**src/rtl/vga_pkg.sv**
```systemverilog
// Shared types and default geometry for the framebuffer write path.
// The pixel record and writer state encoding are common to the FIFO and the writer.
package vga_pkg;

    localparam int DEF_H_RES  = 640;
    localparam int DEF_V_RES  = 480;
    localparam int DEF_DEPTH  = 8;
    localparam int DEF_ADDR_W = 19;

    typedef struct packed {
        logic [9:0] x;
        logic [8:0] y;
        logic       white;
    } pixel_t;

    typedef enum logic [1:0] {
        IDLE  = 2'd0,
        DRAIN = 2'd1,
        CLEAR = 2'd2
    } wr_state_t;

endpackage

```
**src/rtl/pixel_fifo.sv**
```systemverilog
// Small synchronous FIFO of pixel_t records with a combinational read port,
// so the head entry can be popped and captured in the same clock edge.
module pixel_fifo
    import vga_pkg::*;
#(
    parameter int DEPTH = DEF_DEPTH
) (
    input  logic                       clk,
    input  logic                       reset,
    input  logic                       push,
    input  pixel_t                     din,
    input  logic                       pop,
    output pixel_t                     dout,
    output logic                       full,
    output logic                       empty,
    output logic [$clog2(DEPTH):0]     count
);

    localparam int AW    = $clog2(DEPTH);
    localparam int CNT_W = AW + 1;

    pixel_t             r_mem [DEPTH];
    logic [AW-1:0]      r_wr_ptr;
    logic [AW-1:0]      r_rd_ptr;
    logic [CNT_W-1:0]   r_count;
    logic               w_push;
    logic               w_pop;

    // A push into a full FIFO is refused even when a pop happens alongside it.
    assign w_push = push & ~full;
    assign w_pop  = pop & ~empty;

    assign full  = (r_count == CNT_W'(DEPTH));
    assign empty = (r_count == '0);
    assign count = r_count;
    assign dout  = r_mem[r_rd_ptr];

    always_ff @(posedge clk) begin
        if (w_push) begin
            r_mem[r_wr_ptr] <= din;
        end
    end

    always_ff @(posedge clk) begin
        if (reset) begin
            r_wr_ptr <= '0;
            r_rd_ptr <= '0;
            r_count  <= '0;
        end else begin
            if (w_push) begin
                r_wr_ptr <= r_wr_ptr + AW'(1);
            end
            if (w_pop) begin
                r_rd_ptr <= r_rd_ptr + AW'(1);
            end
            case ({w_push, w_pop})
                2'b10:   r_count <= r_count + CNT_W'(1);
                2'b01:   r_count <= r_count - CNT_W'(1);
                default: r_count <= r_count;
            endcase
        end
    end

endmodule

```
**src/rtl/pixel_writer.sv**
```systemverilog
// Buffers incoming pixels, turns them into linear framebuffer writes and
// runs a full-screen clear sweep on request. Pop -> stage -> write pipeline.
module pixel_writer
    import vga_pkg::*;
#(
    parameter int H_RES  = DEF_H_RES,
    parameter int V_RES  = DEF_V_RES,
    parameter int DEPTH  = DEF_DEPTH,
    parameter int ADDR_W = DEF_ADDR_W
) (
    input  logic              clk,
    input  logic              reset,
    input  logic              in_valid,
    output logic              in_ready,
    input  logic [9:0]        in_x,
    input  logic [8:0]        in_y,
    input  logic              in_white,
    input  logic              clear_req,
    output logic              clear_busy,
    output logic              fb_we,
    output logic [ADDR_W-1:0] fb_addr,
    output logic              fb_data,
    output logic [7:0]        drop_cnt
);

    localparam int               CNT_W  = $clog2(DEPTH) + 1;
    localparam logic [31:0]      H_U    = 32'(H_RES);
    localparam logic [31:0]      V_U    = 32'(V_RES);
    localparam logic [ADDR_W-1:0] H_A   = ADDR_W'(H_RES);
    localparam logic [ADDR_W-1:0] LAST_A = ADDR_W'(H_RES * V_RES - 1);

    logic               w_full;
    logic               w_empty;
    logic [CNT_W-1:0]   w_count;
    logic [CNT_W-1:0]   w_count_next;
    logic               w_push;
    logic               w_pop;
    logic               w_clear_acc;
    logic               w_in_range;
    logic [ADDR_W-1:0]  w_pix_addr;
    pixel_t             w_din;
    pixel_t             w_dout;

    wr_state_t          r_state;
    logic               r_clear_pend;
    logic [ADDR_W-1:0]  r_clr_addr;
    logic               r_stg_valid;
    pixel_t             r_stg;
    logic               r_fb_we;
    logic [ADDR_W-1:0]  r_fb_addr;
    logic               r_fb_data;
    logic               r_busy;
    logic [7:0]         r_drop;

    assign w_din    = '{x: in_x, y: in_y, white: in_white};
    assign in_ready = ~w_full;
    assign w_push   = in_valid & ~w_full;
    // Once a clear is pending no further entries leave the FIFO until the sweep ends.
    assign w_pop    = (r_state == DRAIN) & ~r_clear_pend & ~w_empty;

    assign w_clear_acc  = clear_req & ~r_clear_pend & ~r_busy & (r_state != CLEAR);
    assign w_count_next = w_count + CNT_W'(w_push) - CNT_W'(w_pop);

    assign w_in_range = (32'(r_stg.x) < H_U) && (32'(r_stg.y) < V_U);
    assign w_pix_addr = ADDR_W'(r_stg.y) * H_A + ADDR_W'(r_stg.x);

    pixel_fifo #(
        .DEPTH (DEPTH)
    ) u_fifo (
        .clk   (clk),
        .reset (reset),
        .push  (w_push),
        .din   (w_din),
        .pop   (w_pop),
        .dout  (w_dout),
        .full  (w_full),
        .empty (w_empty),
        .count (w_count)
    );

    always_ff @(posedge clk) begin
        if (reset) begin
            r_state      <= IDLE;
            r_clear_pend <= 1'b0;
            r_clr_addr   <= '0;
            r_stg_valid  <= 1'b0;
            r_stg        <= '0;
            r_fb_we      <= 1'b0;
            r_fb_addr    <= '0;
            r_fb_data    <= 1'b0;
            r_busy       <= 1'b0;
            r_drop       <= '0;
        end else begin
            r_fb_we     <= 1'b0;
            r_busy      <= (r_state == CLEAR);
            r_stg_valid <= w_pop;
            if (w_pop) begin
                r_stg <= w_dout;
            end
            if (w_clear_acc) begin
                r_clear_pend <= 1'b1;
            end

            // The stage slot never coincides with a clear write: pops stop a cycle before CLEAR.
            if (r_stg_valid) begin
                if (w_in_range) begin
                    r_fb_we   <= 1'b1;
                    r_fb_addr <= w_pix_addr;
                    r_fb_data <= r_stg.white;
                end else if (r_drop != 8'hFF) begin
                    r_drop <= r_drop + 8'd1;
                end
            end

            case (r_state)
                IDLE, DRAIN: begin
                    if (r_clear_pend) begin
                        r_state      <= CLEAR;
                        r_clr_addr   <= '0;
                        r_clear_pend <= 1'b0;
                    end else begin
                        r_state <= (w_count_next != '0) ? DRAIN : IDLE;
                    end
                end
                CLEAR: begin
                    r_fb_we    <= 1'b1;
                    r_fb_addr  <= r_clr_addr;
                    r_fb_data  <= 1'b0;
                    r_busy     <= 1'b1;
                    r_clr_addr <= r_clr_addr + ADDR_W'(1);
                    if (r_clr_addr == LAST_A) begin
                        r_state <= (w_count_next != '0) ? DRAIN : IDLE;
                    end
                end
                default: r_state <= IDLE;
            endcase
        end
    end

    assign fb_we      = r_fb_we;
    assign fb_addr    = r_fb_addr;
    assign fb_data    = r_fb_data;
    assign clear_busy = r_busy;
    assign drop_cnt   = r_drop;

endmodule

```
**config.mk**
```make
export PLATFORM = ihp-sg13g2
export DESIGN_NAME = pixel_writer
export DESIGN_NICKNAME = d
export VERILOG_FILES = /design/src/rtl/vga_pkg.sv /design/src/rtl/pixel_fifo.sv /design/src/rtl/pixel_writer.sv
export SDC_FILE = /design/constraint.sdc
export NUM_CORES = 1
export LEC_CHECK = 0
export BUFFER_PORTS_ARGS = -buffer_cell sg13g2_buf_4
export CAP_MARGIN = 20
export CORE_MARGIN = 30
export CORE_UTILIZATION = 30
export DETAILED_ROUTE_END_ITERATION = 6
export MAX_ROUTING_LAYER = Metal4
export SETUP_SLACK_MARGIN = 0.4
export SLEW_MARGIN = 20
export SYNTH_ARGS = -nofsm -noshare
export SYNTH_HDL_FRONTEND = slang
export SYNTH_SLANG_ARGS = --single-unit
```
**constraint.sdc**
```tcl
create_clock -name clk -period 2.5 [get_ports clk]
set_clock_uncertainty 0.2 [all_clocks]
set_input_delay 0.25 -clock clk [delete_from_list [all_inputs] [get_ports clk]]
set_output_delay 0.25 -clock clk [all_outputs]
set_load 0.05 [all_outputs]
```
==> results by group, run 1 <==
Status
  – Result of the run: complete, no violations

Layout
  – Antenna diode count: 0
  – Final net count: between 1000 and 1500
  – Post-layout utilization of the core: ~36%
  – Top library cells by usage in the layout, fill and taps aside: dfrbpq_1, tiehi, mux2_1, buf_1, nor2_1
  – Number of standard cells in the final layout excluding fillers: around 1400
  – Share of post-route cells with drive strength above 1: approximately 8.7%
  – FILL cells: around 4500
  – Area growth from synthesis to layout: 19.96%
  – Final design instance area without fill: 0.02655 mm²

Place
  – Placement Setup Slack: ~420 ps
  – Placed instance count: about 1300
  – Quantity of I/O buffers inserted on ports: 54
  – Routability Congestion: 0.5919
  – Placed instance area: around 0.024 mm²
  – DPL Wire Length: 29170 µm

Power
  – Relative contribution of combinational cells to total power: approximately an eighth
  – Power Internal: 8.795 mW
  – Leakage power total: 3044 nW
  – Maximum vdd drop: between 10 and 15 mV
  – Switching power: 1.981 mW
  – Power density cells: ~410 mW/mm²
  – Relative contribution of sequential cells to total power: between 50% and 60%
  – Proportion of power drawn by the clock network: between 30% and 40%
  – Total power: 10.78 mW
  – Fraction of power spent switching nets: 18.38%

Worst setup path
  – Reg-to-reg slack, setup: approximately 450 ps
  – Largest incremental delay on the critical path: about 230 ps
  – Setup CP Type: reg -> reg
  – Reg-to-reg critical path startpoint: r_stg[1]$_SDFFE_PP0P_
  – Worst path arrival time: ~2000 ps
  – Cell-by-cell listing of the critical path: buf_1 -> buf_1 -> nand2_1 -> nor3_1 -> or3_2 -> and4_1 -> a221oi_1 -> nor4_1 -> o21ai_1 -> a221oi_1
  – Crit-path max FO: 8
  – Number of cells on the worst reg-to-reg path: 10
  – CP Data Required Time: roughly 2500 ps
  – Capturing element type of the critical path: flip-flop
  – Cell type of the slowest stage on the worst timing path: dfrbpq_1
  – End of the worst register-to-register path: fb_addr[16]$_SDFFE_PP0P_
  – Type of element launching the critical path: flip-flop

Min path
  – Path class of the lowest-slack min-delay path: in -> reg
  – WHS Path Cells: 4
  – Hold wc startpoint: clear_req
  – Sink of the worst hold path: r_clear_pend$_SDFF_PP0_

Floorplanning
  – Well-tap cell count: 0
  – Standard-cell rows: 71
  – Die area: ~0.11 mm²
  – Die span in x: 331.6 µm
  – Initial Utilization: slightly above 30%
  – Vert. Die Dim: approximately 330 µm
  – I/O pin count: 55
  – Core footprint: ~0.073 mm²

Synthesis
  – Combinational family with the most area after synthesis: multiplexers
  – Fraction of the mapped netlist area in simple logic gates: 11.93%
  – Number of storage elements in the synthesis netlist: between 200 and 250
  – Summed instance area of the synthesized netlist: 0.02214 mm²
  – Count of distinct cell types in the synthesized netlist: 35
  – Post-Synthesis Cells: between 1000 and 1500
  – Cell type with the largest total area after synthesis: dfrbpq_1
  – Number of warnings reported in the yosys synthesis log: 1
  – Sequential area share after synthesis: ~54%
  – Leading post-synthesis cells by cell area: dfrbpq_1, mux2_1, mux4_1, buf_1, nor2_1
  – Area share of the largest cell type after synthesis: roughly 54%
  – Compound-gate portion of the synthesized area: under 10%
  – Avg Inst Size Synth: between 20 and 25 µm²
  – Parity-gate share of the synthesized area counting xor and xnor cells: 2.295%
  – Mux cell area share after synthesis: 20.00%
  – Main flop type after synthesis: dfrbpq_1

Clock tree
  – Buffer depth of the longest clock path: 3
  – H-tree Lvls: 3
  – Cell at the root of the clock tree: buf_8
  – Number of clock sinks seen by CTS: between 200 and 250
  – Worst-skew pair later-pin latency: 300 ps
  – Number of buffers added by the clock tree synthesis step: 40
  – Reg clk slew, reported paths: around 30 ps
  – TritonCTS clock tree: done

STA
  – Final Setup Violations: 0
  – Number of pins with negative max-slew slack in the final report: 0
  – Hold Worst Slack: 51.41 ps
  – Measured slew at the worst slew-check pin: 587.6 ps
  – Portion of the clock cycle consumed by the worst path in the final layout: between 80 and 90%
  – PnR worst setup slack: 454.5 ps
  – RSZ-0062 raised after global routing: true
  – Number of max-fanout violations in the final report: 0
  – Max transition margin: between 70% and 80%
  – Hold Violations, Final: 0
  – Clock period minus final worst setup slack: between 2000 and 2500 ps
  – FMAX: a little under 0.5 GHz
  – Post-route setup TNS: 0 ps

Global route
  – Pin count of the biggest net entering global routing: 9
  – Combined global-route utilization of all metal layers: between 6 and 7%
  – Sum of overflow across all layers after global routing: 0
  – Initial antenna violation count: 0
  – Wire length of the first global-routing pass: roughly 60000 µm
  – Number of global-route vias before repair: 8819

Route
  – Number of design rule violations left after detail routing: 0
  – Post-route antenna net violation count: 0
  – WL/cell: around 27 µm
  – Via count: between 8000 and 9000
  – Vias per std cell: about 5.8
  – DRC marker count from the first detailed-route iteration: about 330
  – Detailed Route WL: between 30000 and 40000 µm
  – Pre-antenna DRT Iters: 4

Run
  – Number of max-cap violations: 0
area by class of cell:
| class | count | area, µm² | area share (%) |
|---|---|---|---|
| Timing Repair Buffer | 182 | 1981 | 7.462 |
| Clock inverter | 2 | 16.33 | 0.06150 |
| Tie cell | 243 | 1764 | 6.642 |
| Inverter | 20 | 110.7 | 0.4168 |
| Sequential cell | 243 | 11900 | 44.83 |
| Multi-Input combinational cell | 690 | 9114 | 34.32 |
| Clock buffer | 41 | 1664 | 6.266 |
power groups by stage:
stage | Clock (mW) | Combinational, mW | Sequential, mW
finish | 3.27 | 1.36 | 6.15
global route | 3.46 | 1.49 | 6.20
CTS | 3.32 | 1.36 | 6.16
detailed placement | 0 | 1.32 | 6.20
global placement | 0 | 1.30 | 6.18
floorplan | 0 | 1.03 | 6.15
flip-flops by register name, indices dropped and copies added, names as in the netlist:
name             flops
u_fifo.r_mem       160
r_stg               20
fb_addr             19
r_clr_addr          19
drop_cnt             8
u_fifo.count         4
u_fifo.r_rd_ptr      3
u_fifo.r_wr_ptr      3
r_state              2
clear_busy           1
fb_data              1
fb_we                1
r_clear_pend         1
r_stg_valid          1
per-layer routing:
metal / vias to the layer above / share of wire [%] / global-route usage, % / routed length (µm)
Metal1: 4454 / - / - / -
Metal2: 3732 / 54 / 11.18 / 21270
Metal3: 81 / 44 / 7.432 / 17220
Metal4: 0 / 1.4 / 0 / 545
Metal5: - / 0 / - / 0
repair_timing:
item / CTS / global route
hold buffers: 21 / 0
setup buffers: 0 / 15
hold endpoints to repair: 163 / 0
gates resized for setup: 0 / 7
endpoints found under the setup margin: 0 / 39
critical path, delay by kind of cell (launching register included):
family	cells	cell delay [ps]
AOI/OAI and AO/OA	3	340
buffers and inverters	2	290
DFF	1	230
and+or+nand+nor	5	850
kinds of logic after synthesis:
| group | Yosys count |
|---|---|
| AO/OA/AOI/OAI | 153 |
| XOR/XNOR | 35 |
| buffers and inverters | 139 |
| flip-flops | 243 |
| multiplexers | 200 |
| other | 1 |
| AND/OR/NAND/NOR | 302 |
Yosys cell counts (10+ instances only):
library cell  number
a21oi_1           63
a221oi_1          20
and2_1            26
buf_1             92
buf_2             16
dfrbpq_1         243
inv_1             19
mux2_1           160
mux4_1            40
nand2_1           57
nand3_1           20
nand4_1           10
nor2_1            85
nor2b_1           27
nor3_1            31
o21ai_1           57
xnor2_1           25
xor2_1            10
worst max-delay path by stage:
stage	slack (ps)	from	endpoint
global placement	460	u_fifo.count[1]$_SDFFE_PP0P_	u_fifo.r_mem[6][0]$_DFFE_PP_
detailed placement	420	r_stg[4]$_SDFFE_PP0P_	fb_addr[16]$_SDFFE_PP0P_
CTS	400	r_stg[4]$_SDFFE_PP0P_	fb_addr[16]$_SDFFE_PP0P_
finish	450	r_stg[1]$_SDFFE_PP0P_	fb_addr[16]$_SDFFE_PP0P_
global route	310	r_stg[1]$_SDFFE_PP0P_	fb_addr[16]$_SDFFE_PP0P_
floorplan	660	u_fifo.count[1]$_SDFFE_PP0P_	u_fifo.r_mem[3][0]$_DFFE_PP_
Power figures use the tool's default switching activity.
==> inputs of run 2 (changes only) <==
--- a/config.mk
+++ b/config.mk
@@ -5,6 +5,7 @@
 export SDC_FILE = /design/constraint.sdc
 export NUM_CORES = 1
 export LEC_CHECK = 0
+export ABC_AREA = 1
 export BUFFER_PORTS_ARGS = -buffer_cell sg13g2_buf_4
 export CAP_MARGIN = 20
 export CORE_MARGIN = 30
==> constraint.sdc (replaced) <==
create_clock -name clk -period 1.72 [get_ports clk]
set_clock_uncertainty 0.2 [all_clocks]
set_input_delay 0.172 -clock clk [delete_from_list [all_inputs] [get_ports clk]]
set_output_delay 0.172 -clock clk [all_outputs]
set_load 0.05 [all_outputs]
==> run 2 against run 1 <==
Effect of this change:
- maximum frequency grew 8.5%
- register-to-register slack lost 620 ps
- sequential share of layout area shrank 7.7 points
- area after synthesis shrank 4.9%
- core utilization grew 10 points
- routed wire length grew 24%
- the run now ends with setup timing unresolved
- sequential cell count is the same
- critical endpoint is now fb_addr[8]$_SDFFE_PP0P_
- largest cell class unchanged
- hold slack lost 26 ps
- combinational power grew 69%
- global-route usage grew 1.4 points
- via count grew 32%
- worst setup slack lost 620 ps
==> results by group, run 2 <==
Layout
  – Total area of multi-input combinational cells: ~0.0091 mm²
  – Final net count: a little under 2000
  – Max FFs per register: 160
  – Most frequent standard cell in the layout excluding fill and tap cells: tiehi
  – Share of post-route cells with drive strength above 1: around a third
  – FILL cells: about 4000
  – Area growth from synthesis to layout: 52.66%
  – Antenna diode count: 0
  – Largest registers: u_fifo.r_mem: 160 flops, r_stg: 20 flops
  – Final design instance area without fill: approximately 0.032 mm²
  – Sequential cell area in the final layout: approximately 0.012 mm²
  – Register with the most flip-flops: u_fifo.r_mem
  – Top library cells by usage in the layout, fill and taps aside: tiehi, dfrbpq_1, buf_1, o21ai_1, a21oi_1

Synthesis
  – Avg Inst Size Synth: between 15 and 20 µm²
  – Number of warnings reported in the yosys synthesis log: 1
  – Parity-gate share of the synthesized area counting xor and xnor cells: roughly 1.4%
  – Cell type with the largest total area after synthesis: dfrbpq_1
  – Number of storage elements in the synthesis netlist: ~240
  – Main flop type after synthesis: dfrbpq_1
  – Area share of the largest cell type after synthesis: a little under three fifths
  – Compound-gate portion of the synthesized area: ~17%
  – Post-Synthesis Cells: between 1000 and 1500
  – Mux cell area share after synthesis: 0%
  – Combinational family with the most area after synthesis: simple AND/OR/NAND/NOR gates
  – Summed instance area of the synthesized netlist: roughly 0.021 mm²
  – Leading post-synthesis cells by cell area: dfrbpq_1, a21oi_1, nand2_1, o21ai_1, nor2_1
  – Top-count cell post-synth: dfrbpq_1
  – Sequential area share after synthesis: around 57%
  – List of most frequent post-synthesis cells: dfrbpq_1, nand2_1, a21oi_1, o21ai_1, nor2_1
  – Fraction of the mapped netlist area in simple logic gates: around 18%
  – Count of distinct cell types in the synthesized netlist: 27

Worst setup path
  – CP Data Required Time: around 1700 ps
  – Number of cells on the worst reg-to-reg path: 16
  – Setup CP Type: reg -> reg
  – Crit-path max FO: 3
  – End of the worst register-to-register path: fb_addr[8]$_SDFFE_PP0P_
  – Capturing element type of the critical path: flip-flop
  – Worst path arrival time: around 1900 ps
  – Kind of cell with the highest combined delay on the critical path: buffers and inverters
  – Cell type of the slowest stage on the worst timing path: dfrbpq_2
  – Reg-to-reg critical path startpoint: r_stg[2]$_SDFFE_PP0P_
  – Largest incremental delay on the critical path: approximately 190 ps
  – Reg-to-reg slack, setup: -170 ps
  – Buffer and inverter count on the worst path: 12
  – Cell-by-cell listing of the critical path: xor2_1 -> buf_2 -> buf_2 -> buf_1 -> buf_1 -> buf_1 -> buf_2 -> buf_1 -> buf_1 -> buf_2 -> buf_2 -> buf_1 -> buf_2 -> xnor2_1 -> a22oi_1 -> a21oi_1
  – Type of element launching the critical path: flip-flop
  – Crit. path cell count: 16

Global route
  – Wire length of the first global-routing pass: 72360 µm
  – Metal3 usage: slightly below 8%
  – Global routing's busiest layer: Metal2
  – Initial antenna violation count: 0
  – Global Route Metal4 Usage: less than 1%
  – Combined global-route utilization of all metal layers: approximately 7.7%
  – Metal2 layer usage reported by global route: between 10% and 20%
  – Sum of overflow across all layers after global routing: 0
  – Pin count of the biggest net entering global routing: 9
  – Number of global-route vias before repair: ~11000

Route
  – Detailed Route WL: between 40000 and 50000 µm
  – Pre-antenna DRT Iters: 5
  – WL/cell: roughly 25 µm
  – Via count: ~11000
  – Number of design rule violations left after detail routing: 0
  – Post-route antenna net violation count: 0
  – Metal3 routed WL: approximately 18000 µm
  – Wire length on Metal4: between 1500 and 2000 µm
  – DRC marker count from the first detailed-route iteration: between 500 and 600
  – Total routed wire length on the Metal2 layer: 28540 µm
  – Vias per std cell: about 5.6

Place
  – DPL Wire Length: approximately 33000 µm
  – Routability Congestion: between 0.5 and 0.6
  – Quantity of I/O buffers inserted on ports: 54
  – Placed instance area: between 0.02 and 0.025 mm²

STA
  – Hold Violations, Final: 0
  – RSZ-0062 raised after global routing: true
  – Max transition margin: 91.45%
  – Measured slew at the worst slew-check pin: between 200 and 250 ps
  – Number of pins with negative max-slew slack in the final report: 0
  – FMAX: 0.5303 GHz
  – Post-route setup TNS: -856.4 ps
  – Final Setup Violations: 10
  – Portion of the clock cycle consumed by the worst path in the final layout: 109.6%
  – Number of max-fanout violations in the final report: 0
  – Hold Worst Slack: 25.29 ps
  – PnR worst setup slack: -165.7 ps
  – Clock period minus final worst setup slack: between 1500 and 2000 ps

Floorplanning
  – Die area: 0.1055 mm²
  – Die span in x: ~320 µm
  – Vert. Die Dim: between 300 and 400 µm
  – Core footprint: about 0.07 mm²
  – Initial Utilization: a little under a third
  – I/O pin count: 55
  – Well-tap cell count: 0
  – Standard-cell rows: 69

Power
  – Leakage power total: between 2000 and 3000 nW
  – Switching power: about 3.2 mW
  – Power density cells: around 510 mW/mm²
  – Power Internal: between 10 and 15 mW
  – Fraction of power spent switching nets: about a fifth
  – Maximum vdd drop: 12.75 mV
  – Proportion of power drawn by the clock network: between 20% and 30%
  – Relative contribution of combinational cells to total power: 14.1%
  – Relative contribution of sequential cells to total power: approximately 56%

Min path
  – Hold wc startpoint: in_valid
  – Path class of the lowest-slack min-delay path: in -> reg
  – Sink of the worst hold path: r_state[0]$_SDFFE_PP0P_
  – WHS Path Cells: 4

Status
  – Result of the run: finished with violations
  – Failing checks: setup timing

Clock tree
  – Number of buffers added by the clock tree synthesis step: 40
  – Reg clk slew, reported paths: approximately 30 ps
  – Cell at the root of the clock tree: buf_8
  – Buffer depth of the longest clock path: 3
  – TritonCTS clock tree: done
  – H-tree Lvls: 3
  – Worst-skew pair later-pin latency: approximately 300 ps
  – Number of clock sinks seen by CTS: ~240

Run
  – Number of max-cap violations: 0
run 2: worst max path at each step:
stage / startpoint / slack [ps] / end
6_report: r_stg[2]$_SDFFE_PP0P_ / -170 / fb_addr[8]$_SDFFE_PP0P_
5_1_grt: r_stg[18]$_SDFFE_PP0P_ / -330 / fb_addr[8]$_SDFFE_PP0P_
4_1_cts: r_clr_addr[2]$_SDFFE_PP0P_ / 20 / r_clr_addr[18]$_SDFFE_PP0P_
3_5_place_dp: r_stg[2]$_SDFFE_PP0P_ / -2 / fb_addr[18]$_SDFFE_PP0P_
3_3_place_gp: r_stg[3]$_SDFFE_PP0P_ / 30 / fb_addr[18]$_SDFFE_PP0P_
2_1_floorplan: r_clr_addr[1]$_SDFFE_PP0P_ / -30 / r_clr_addr[18]$_SDFFE_PP0P_
run 2: per-stage QoR:
| stage | total power, mW | utilization (%) | worst slack [ps] | std cells |
|---|---|---|---|---|
| global route | 16.84 | 46.57 | -331.7 | 1963 |
| detailed placement | 10.63 | 35.46 | -1.916 | 1711 |
| floorplan | 10.08 | - | -34.25 | 1597 |
| finish | 16.29 | 46.57 | -165.7 | 1963 |
| global placement | 10.56 | 35.46 | 27.67 | 1711 |
| CTS | 15.91 | 43.44 | 17.42 | 1927 |
run 2: kinds of logic after synthesis:
| group | after synthesis |
|---|---|
| simple gates | 490 |
| compound gates | 388 |
| flops | 243 |
| buf+inv | 212 |
| xor+xnor | 21 |
| other cells | 1 |
run 2: layout make-up:
class / count / area share [%]
flip-flops and latches: 243 / 37.17
repair buffers: 415 / 21.32
tie cells: 243 / 5.490
clock buffers: 42 / 5.321
inverters: 121 / 2.288
multi-input cells: 899 / 28.42
run 2: power by group through the flow:
stage / logic [mW] / clock network (mW) / registers [mW]
after global routing: 2.53 / 5.14 / 9.17
after global placement: 1.48 / 0 / 9.09
after detailed placement: 1.52 / 0 / 9.11
after CTS: 1.92 / 4.92 / 9.07
final: 2.30 / 4.88 / 9.11
after floorplan: 1.02 / 0 / 9.06
run 2: metal layers:
| layer | up-vias | part of all wire [%] |
|---|---|---|
| Metal5 | - | 0 |
| Metal3 | 290 | 38 |
| Metal4 | 0 | 3.5 |
| Metal2 | 4927 | 59 |
| Metal1 | 5698 | - |
run 2: worst register-to-register path, stage delays in order (launching register included):
cell,delay [ps]
dfrbpq_2,190
xor2_1,150
buf_2,120
buf_2,70
buf_1,70
buf_1,70
buf_1,70
buf_2,70
buf_1,60
buf_1,70
buf_2,80
buf_2,70
buf_1,70
buf_2,80
xnor2_1,110
a22oi_1,110
a21oi_1,100
run 2: timing repair:
action	in CTS	in global routing
setup buffers	151	36
endpoints found under the setup margin	231	241
gates resized for setup	336	278
pin swaps	45	73
hold buffers	23	0
endpoints found under the hold margin	163	0
==> inputs of run 3 (changes only) <==
--- a/config.mk
+++ b/config.mk
@@ -12,6 +12,7 @@
 export CORE_UTILIZATION = 30
 export DETAILED_ROUTE_END_ITERATION = 6
 export MAX_ROUTING_LAYER = Metal4
+export RECOVER_POWER = 50
 export SETUP_SLACK_MARGIN = 0.4
 export SLEW_MARGIN = 20
 export SYNTH_ARGS = -nofsm -noshare
==> run 3 against run 2 <==
Effect of this change:
- the flow still finishes with violations (setup timing)
- clock power is essentially flat
- hold slack got worse by 5.0 ps
- first-iteration DRC count decreased by 1.4%
- register-to-register slack hardly changed
- core utilization down 0.98 points
- worst setup slack got worse by 13 ps
- global-route usage did not move
- critical path depth stayed put
- count of clock-buffer cells in the layout unchanged
- via count barely moved
- sequential cell count unchanged
- cell count unchanged
- critical path type unchanged
==> results by group, run 3 (synthesis gave the netlist of run 2 again) <==
Worst setup path
  – Reg-to-reg slack, setup: -180 ps
  – Setup CP Type: reg -> reg
  – Capturing element type of the critical path: flip-flop
  – Cell type of the slowest stage on the worst timing path: dfrbpq_2
  – CP Data Required Time: ~1700 ps
  – Worst path arrival time: ~1900 ps
  – Crit-path max FO: 3
  – Number of cells on the worst reg-to-reg path: 16
  – Type of element launching the critical path: flip-flop
  – Largest incremental delay on the critical path: approximately 190 ps
  – Cell-by-cell listing of the critical path: xor2_1 -> buf_2 -> buf_2 -> buf_1 -> buf_1 -> buf_1 -> buf_2 -> buf_1 -> buf_1 -> buf_2 -> buf_2 -> buf_1 -> buf_2 -> xnor2_1 -> a22oi_1 -> a21oi_1
  – Buffer and inverter count on the worst path: 12
  – Reg-to-reg critical path startpoint: r_stg[2]$_SDFFE_PP0P_
  – Crit. path cell count: 16
  – Kind of cell with the highest combined delay on the critical path: buffers and inverters
  – End of the worst register-to-register path: fb_addr[8]$_SDFFE_PP0P_

Clock tree
  – Number of clock sinks seen by CTS: 243
  – TritonCTS clock tree: done
  – Buffer depth of the longest clock path: 3
  – Reg clk slew, reported paths: around 30 ps
  – Cell at the root of the clock tree: buf_8
  – Number of buffers added by the clock tree synthesis step: 40
  – H-tree Lvls: 3
  – Worst-skew pair later-pin latency: about 300 ps

Layout
  – Area growth from synthesis to layout: 49.46%
  – Top library cells by usage in the layout, fill and taps aside: tiehi, dfrbpq_1, buf_1, o21ai_1, a21oi_1
  – Final net count: between 1500 and 2000
  – Most frequent standard cell in the layout excluding fill and tap cells: tiehi
  – Max FFs per register: 160
  – Antenna diode count: 0
  – Number of standard cells in the final layout excluding fillers: between 1500 and 2000
  – Register with the most flip-flops: u_fifo.r_mem
  – Largest registers: u_fifo.r_mem: 160 flops, r_stg: 20 flops
  – FILL cells: about 4000
  – Share of post-route cells with drive strength above 1: between 20% and 30%

Global route
  – Combined global-route utilization of all metal layers: under 10%
  – Pin count of the biggest net entering global routing: 9
  – Sum of overflow across all layers after global routing: 0
  – Wire length of the first global-routing pass: ~72000 µm
  – Number of global-route vias before repair: 10813
  – Initial antenna violation count: 0

STA
  – Final Setup Violations: 80
  – Number of pins with negative max-slew slack in the final report: 0
  – RSZ-0062 raised after global routing: true
  – PnR worst setup slack: -178.3 ps
  – Hold Violations, Final: 0
  – Portion of the clock cycle consumed by the worst path in the final layout: 110.4%
  – Hold Worst Slack: 20.28 ps
  – Measured slew at the worst slew-check pin: 289.0 ps
  – Post-route setup TNS: -3034 ps
  – Max transition margin: between 80% and 90%
  – Number of max-fanout violations in the final report: 0
  – Clock period minus final worst setup slack: between 1500 and 2000 ps
  – FMAX: around 0.53 GHz

Floorplanning
  – Core footprint: 0.06898 mm²
  – Standard-cell rows: 69
  – Die area: approximately 0.11 mm²
  – I/O pin count: between 50 and 60
  – Well-tap cell count: 0
  – Die span in x: ~320 µm
  – Vert. Die Dim: 324.8 µm
  – Initial Utilization: 30.50%

Power
  – Power density cells: slightly above 500 mW/mm²
  – Proportion of power drawn by the clock network: a little under a third
  – Fraction of power spent switching nets: between 10% and 20%
  – Leakage power total: 2610 nW
  – Relative contribution of combinational cells to total power: a little over an eighth
  – Maximum vdd drop: between 10 and 15 mV
  – Switching power: ~3.2 mW
  – Power Internal: roughly 13 mW
  – Relative contribution of sequential cells to total power: between 50% and 60%
  – Total power: 16.18 mW

Place
  – Placed instance count: roughly 1700
  – DPL Wire Length: around 33000 µm
  – Routability Congestion: 0.5911
  – Quantity of I/O buffers inserted on ports: 54

Status
  – Failing checks: setup timing
  – Result of the run: finished with violations

Route
  – WL/cell: between 20 and 25 µm
  – Post-route antenna net violation count: 0
  – Detailed Route WL: 48590 µm
  – Vias per std cell: around 5.6
  – Via count: ~11000
  – Number of design rule violations left after detail routing: 0
  – Pre-antenna DRT Iters: 5
  – DRC marker count from the first detailed-route iteration: a little under 600

Run
  – Number of max-cap violations: 0

Min path
  – WHS Path Cells: 4
  – Hold wc startpoint: in_valid
  – Path class of the lowest-slack min-delay path: in -> reg
  – Sink of the worst hold path: r_state[0]$_SDFFE_PP0P_
## run 3: tightest hold or removal path, cell delays in order
cell and delay, ps:
buf_4 70, nand4_1 130, nand3_1 70, nor3_2 40
## run 3: power groups by stage
| stage | registers (mW) | logic, mW | clock network [mW] |
|---|---|---|---|
| after floorplan | 9.06 | 1.02 | 0 |
| after global placement | 9.09 | 1.48 | 0 |
| after detailed placement | 9.11 | 1.52 | 0 |
| after CTS | 9.07 | 1.92 | 4.92 |
| after global routing | 9.16 | 2.44 | 5.14 |
| final | 9.11 | 2.20 | 4.88 |
## run 3: per-stage QoR
step           util [%]  setup WS [ps]  cell area, µm²
3_5_place_dp      35.46         -1.916           24460
4_1_cts           43.44          17.42           29960
6_report          45.59         -178.3           31450
3_3_place_gp      35.46          27.67           24460
2_1_floorplan         -         -34.25           23250
5_1_grt           45.59         -331.7           31450
## run 3: layout make-up
type | count | area [µm²] | share of cell area [%]
Sequential cell | 243 | 11940 | 37.95
Multi-Input combinational cell | 899 | 9052 | 28.78
Timing Repair Buffer | 415 | 6258 | 19.90
Tie cell | 243 | 1764 | 5.608
Clock buffer | 42 | 1709 | 5.435
Inverter | 121 | 731.2 | 2.325
## run 3: worst max-delay path by stage
stage	start	endpoint	slack, ps
4_1_cts	r_clr_addr[2]$_SDFFE_PP0P_	r_clr_addr[18]$_SDFFE_PP0P_	20
5_1_grt	r_stg[18]$_SDFFE_PP0P_	fb_addr[8]$_SDFFE_PP0P_	-330
6_report	r_stg[2]$_SDFFE_PP0P_	fb_addr[8]$_SDFFE_PP0P_	-180
3_3_place_gp	r_stg[3]$_SDFFE_PP0P_	fb_addr[18]$_SDFFE_PP0P_	30
2_1_floorplan	r_clr_addr[1]$_SDFFE_PP0P_	r_clr_addr[18]$_SDFFE_PP0P_	-30
3_5_place_dp	r_stg[2]$_SDFFE_PP0P_	fb_addr[18]$_SDFFE_PP0P_	-2
## run 3: per-layer routing
metal   vias to the layer above  global-route usage [%]  routed length, µm
Metal5                        -                       -                  0
Metal2                     4949                   15.31              28660
Metal4                        0                 0.05959               1578
Metal1                     5697                       -                  -
Metal3                      274                   7.803              18350
## run 3: repair_timing
item                       CTS  global route
pin swaps                   45            73
setup buffers              151            36
hold endpoints to repair   163             0
gates resized for setup    336           278
hold buffers                23             0
setup endpoints to repair  231           241
